<file path="config.mk">
export PLATFORM = ihp-sg13g2
export DESIGN_NAME = aes_ctr_stream
export DESIGN_NICKNAME = d
export VERILOG_FILES = /design/src/rtl/aes_pkg.sv /design/src/rtl/aes_ctr_counter.sv /design/src/rtl/aes_ctr_stream.sv
export SDC_FILE = /design/constraint.sdc
export NUM_CORES = 1
export LEC_CHECK = 0
export BUFFER_PORTS_ARGS = -buffer_cell sg13g2_buf_1
export CAP_MARGIN = 15
export CORE_MARGIN = 22
export CORE_UTILIZATION = 40
export CTS_CLUSTER_SIZE = 4
export DETAILED_ROUTE_END_ITERATION = 8
export GPL_ROUTABILITY_DRIVEN = 1
export PLACE_DENSITY_LB_ADDON = 0.1
export SLEW_MARGIN = 20
export SYNTH_ARGS = -nofsm -noshare
export SYNTH_HDL_FRONTEND = slang
export SYNTH_SLANG_ARGS = --single-unit
</file>
<file path="constraint.sdc">
create_clock -name clk -period 1.9 [get_ports clk]
set_input_delay 0.285 -clock clk [delete_from_list [all_inputs] [get_ports clk]]
set_output_delay 0.285 -clock clk [all_outputs]
set_load 0.01 [all_outputs]
</file>
<file path="src/rtl/aes_pkg.sv">
// Shared widths and block type for the AES-128 CTR datapath.
package aes_pkg;
  localparam int AES_BLK_W   = 128;
  localparam int AES_NR      = 10;
  localparam int CTR_NONCE_W = 96;

  typedef logic [AES_BLK_W-1:0] aes_blk_t;
endpackage

</file>
<file path="src/rtl/aes_ctr_counter.sv">
// CTR counter: next counter, counter of the block in the output stage, wrap detect, core state mux.
// While no block is accepted the held counter is replayed so the core output stays stable.
module aes_ctr_counter import aes_pkg::*; #(
  parameter int NONCE_W = CTR_NONCE_W
) (
  input  logic                         clk,
  input  logic                         rst,
  input  logic                         load,
  input  logic [AES_BLK_W-NONCE_W-1:0] load_ctr,
  input  logic                         accept,
  input  logic [NONCE_W-1:0]           nonce,
  output aes_blk_t                     state,
  output logic                         wrap_hit
);

  localparam int CTR_W = AES_BLK_W - NONCE_W;

  logic [CTR_W-1:0] ctr_q;
  logic [CTR_W-1:0] ctr_hold;

  always_ff @(posedge clk) begin
    if (rst) begin
      ctr_q    <= '0;
      ctr_hold <= '0;
    end else if (load) begin
      ctr_q <= load_ctr;
    end else if (accept) begin
      ctr_q    <= ctr_q + CTR_W'(1);
      ctr_hold <= ctr_q;
    end
  end

  assign wrap_hit = accept && (&ctr_q);
  assign state    = accept ? {nonce, ctr_q} : {nonce, ctr_hold};

endmodule

</file>
<file path="src/rtl/aes_ctr_stream.sv">
// AES-128 CTR stream wrapper: block accepted at one edge appears on out_* the next cycle, 1 block/clock.
// in_ready drops combinationally on out stall or pending config; out_data holds while stalled.
module aes_ctr_stream import aes_pkg::*; #(
  parameter int NONCE_W = CTR_NONCE_W
) (
  input  logic                         clk,
  input  logic                         rst,
  input  logic                         cfg_valid,
  output logic                         cfg_ready,
  input  aes_blk_t                     cfg_key,
  input  logic [NONCE_W-1:0]           cfg_nonce,
  input  logic [AES_BLK_W-NONCE_W-1:0] cfg_ctr,
  input  logic                         in_valid,
  output logic                         in_ready,
  input  aes_blk_t                     in_data,
  input  logic                         in_last,
  output logic                         out_valid,
  input  logic                         out_ready,
  output aes_blk_t                     out_data,
  output logic                         out_last,
  output aes_blk_t                     aes_key,
  output aes_blk_t                     aes_state,
  input  aes_blk_t                     aes_out,
  output logic                         ctr_wrap
);

  aes_blk_t           key_q;
  logic [NONCE_W-1:0] nonce_q;
  aes_blk_t           pt_q;
  logic               last_q;
  logic               cfg_done;
  logic               cfg_acc;
  logic               accept;
  logic               out_xfer;
  logic               wrap_hit;

  assign cfg_ready = !out_valid;
  assign cfg_acc   = cfg_valid && cfg_ready;
  // Config wins over data in the same cycle so a new key never pairs with a stale counter.
  assign in_ready  = cfg_done && !ctr_wrap && !cfg_valid && (!out_valid || out_ready);
  assign accept    = in_valid && in_ready;
  assign out_xfer  = out_valid && out_ready;

  aes_ctr_counter #(.NONCE_W(NONCE_W)) u_ctr (
    .clk      (clk),
    .rst      (rst),
    .load     (cfg_acc),
    .load_ctr (cfg_ctr),
    .accept   (accept),
    .nonce    (nonce_q),
    .state    (aes_state),
    .wrap_hit (wrap_hit)
  );

  always_ff @(posedge clk) begin
    if (rst) begin
      key_q     <= '0;
      nonce_q   <= '0;
      pt_q      <= '0;
      last_q    <= 1'b0;
      out_valid <= 1'b0;
      ctr_wrap  <= 1'b0;
      cfg_done  <= 1'b0;
    end else begin
      if (cfg_acc) begin
        key_q    <= cfg_key;
        nonce_q  <= cfg_nonce;
        cfg_done <= 1'b1;
        ctr_wrap <= 1'b0;
      end
      if (accept) begin
        pt_q      <= in_data;
        last_q    <= in_last;
        out_valid <= 1'b1;
        if (wrap_hit) ctr_wrap <= 1'b1;
      end else if (out_xfer) begin
        out_valid <= 1'b0;
      end
    end
  end

  assign aes_key  = key_q;
  assign out_data = pt_q ^ aes_out;
  assign out_last = last_q;

endmodule

</file>
==> run summary <==
Max cap viols: 0
Leakage Power: 2580 nW
Clock skew after layout: 0.0124 ns
Die area: 0.117 sq mm
Max Fclk: 577 MHz
Number of diodes: 0
Seq cells post-synth: 420
Initial antenna violation count: 0
Slew HR: 86.7%
PostCTS Resize Cnt: 0
H-Tree Depth: 4
Vias post-DR: 19,100
Setup violations, final: 0
Pre-antenna DRT Iters: 5
WL/cell: 32.3 um
Tcrit/Tclk final: 91.1%
Source of the critical timing path: out_valid
Clk root buf: buf_16
Number of global-route vias before repair: 19,800
FF-to-FF End: u_ctr.ctr_q[29]
Setup TNS: 0 ns
Ranking of synthesized cells by area: dfrbpq_1 (58%), nand2_1 (15%), a21oi_1 (9.6%), xor2_1 (5.4%), buf_1 (2.2%)
Placeable Area: 0.0876 sq mm
Area Overhead vs Synth: 45.1%
Nets: 4,124
Slew @ Worst Pin: 0.333 ns
WHS Path Cells: 3
Die height: 342 um
Ys flop type: dfrbpq_1
CTS sink count: 420
Gate Count Post-Synth: 2,086
Synth unique cells: 33
YS warnings: 1
First-pass GRT wire length: 163,000 um
Outcome: finished with violations
Crit-path max FO: 8
Kind of critical path: reg2out
Hold Path Class: in2reg
DR iter-0 viols: 1,010
Starting Density: 40.4%
Final Hold Fails: 0
Total routed wirelength: 117,000 um
Crit end category: output pin
Post-route ant nets: 0
Synth top area share: 58.1%
Rows: 78
Worst hold endpoint: aes_key[15]
Ports: 907
Maximum vdd drop: 0.0151 V
Worst EP required: 1.62 ns
Mapped Area: 0.0354 sq mm
RSZ-0062 raised after global routing: false
Clk pin slew, worst setup/hold paths: 0.02 ns
PwrDens: 539 mW/mm^2
Most frequent cell after synthesis: nand2_1
WP data arrival: 1.45 ns
Pin count of the biggest net entering global routing: 17
Post-synthesis area per instance: 17.0 sq um
DIE WIDTH: 342 um
Post-CTS setup buffers: 0
Overall Power: 27.7 mW
Hold_buf cts: 0
Num CTS Buffers: 122
Reg2reg setup slack: 0.30 ns
Violated checks: max-fanout violations
Via/cell ratio: 5.28
# DRC: 0
GP Congestion: 0.680
Synth area leader: dfrbpq_1
Share of cells above drive strength 1: 4.60%
Max-fanout violation count: 1
HPWL after DPL: 99,400 um
Worst-skew pair later-pin latency: 0.35 ns
Tmin final: 1.73 ns
Clock Tree Buf Depth: 3
GR Util All Layers: 12.7%
Critical path launch point type: flip-flop
IO buf count: 906
Filler instances: 4,736
Reg2Reg Depth: 5
Total gr overflow: 0
Hold path start: cfg_key[15]
Worst r2r src: u_ctr.ctr_q[3]
Taps Inserted: 0
CTS tree: built
Final-report max-slew violation count: 0
Sequential area share after synthesis: 58.1%
Top cells by count, synth: nand2_1 (737), dfrbpq_1 (420), a21oi_1 (376), xor2_1 (131), buf_1 (107)
power breakdown:
group	internal (mW)	total, mW	switching [mW]
clock network	9.80	13.4	3.60
logic	0.628	1.64	1.02
registers	12.5	12.6	0.182
through the flow:
stage               instance area (sq um)  instances  setup slack (ns)  utilization (%)  hold slack, ns
floorplan                           38500       2505             0.599                -           0.287
finish                              51400       3611             0.168             58.7           0.104
CTS                                 51400       3611           0.00300             58.6          0.0444
global placement                    45500       3482             0.242             52.0           0.284
detailed placement                  45500       3482             0.203             52.0           0.289
global route                        51400       3611            0.0133             58.7          0.0126
worst max-delay path, stage by stage (launching register included):
cell      delay (ns)
dfrbpq_1        0.22
nand2b_2        0.06
nand4_1         0.15
buf_8           0.13
buf_2           0.14
buf_2           0.14
mux2_1          0.17
buf_1           0.11
layer usage:
metal   global-route usage [%]  routed length (um)  up-vias
Metal2                    30.1               58500     8857
Metal1                       -                   -     9792
Metal3                    21.0               53700      405
Metal5                       0                 113        -
Metal4                   0.619                4250       10
registers in the layout (all words and copies together), names as in the netlist:
name / cells
aes_key: 128
pt_q: 128
nonce_q: 96
u_ctr.ctr_hold: 32
u_ctr.ctr_q: 32
cfg_done: 1
ctr_wrap: 1
out_last: 1
out_valid: 1
final cells by class:
cell class              count  area (sq um)  area share [%]
flip-flops and latches    420         20600            40.0
multi-input cells        1473         13200            25.8
repair buffers           1154          8590            16.7
clock buffers             129          5850            11.4
tie cells                 420          3050            5.93
inverters                  15          83.5           0.162
worst max path at each step:
stage / end / cells after the start
after detailed placement: pt_q[17] / 9
after global routing: aes_state[11] / 7
after floorplan: aes_state[10] / 7
after CTS: aes_state[18] / 7
final: aes_state[8] / 7
after global placement: u_ctr.ctr_q[28] / 8
cells by family after synthesis:
| group | after synthesis | share of synthesized area, % |
|---|---|---|
| AOI/OAI and AO/OA | 425 | 11.1 |
| buffers and inverters | 192 | 4.54 |
| DFF | 420 | 58.1 |
| muxes | 31 | 1.59 |
| other | 1 | 0.0205 |
| and+or+nand+nor | 884 | 19.1 |
| xor gates and xnor gates | 133 | 5.45 |
cells in the final DEF, fill, tap and decap left out, types with 6 or more instances in the layout:
cell type / netlist / routed
buf_1: 107 / 1124
nand2_1: 737 / 737
dfrbpq_1: 420 / 420
tiehi: 1 / 420
a21oi_1: 376 / 376
xor2_1: 131 / 131
buf_16: 0 / 129
and2_1: 48 / 48
mux2_1: 31 / 31
o21ai_1: 25 / 25
nand3_1: 22 / 22
nor3_1: 20 / 20
buf_2: 54 / 17
nor2_1: 16 / 15
nand4_1: 14 / 14
inv_1: 14 / 14
buf_8: 3 / 10
a221oi_1: 9 / 9
a22oi_1: 8 / 8
and3_1: 7 / 7
and4_1: 8 / 7
a21o_1: 6 / 6
(Power assumes the default switching activity.)
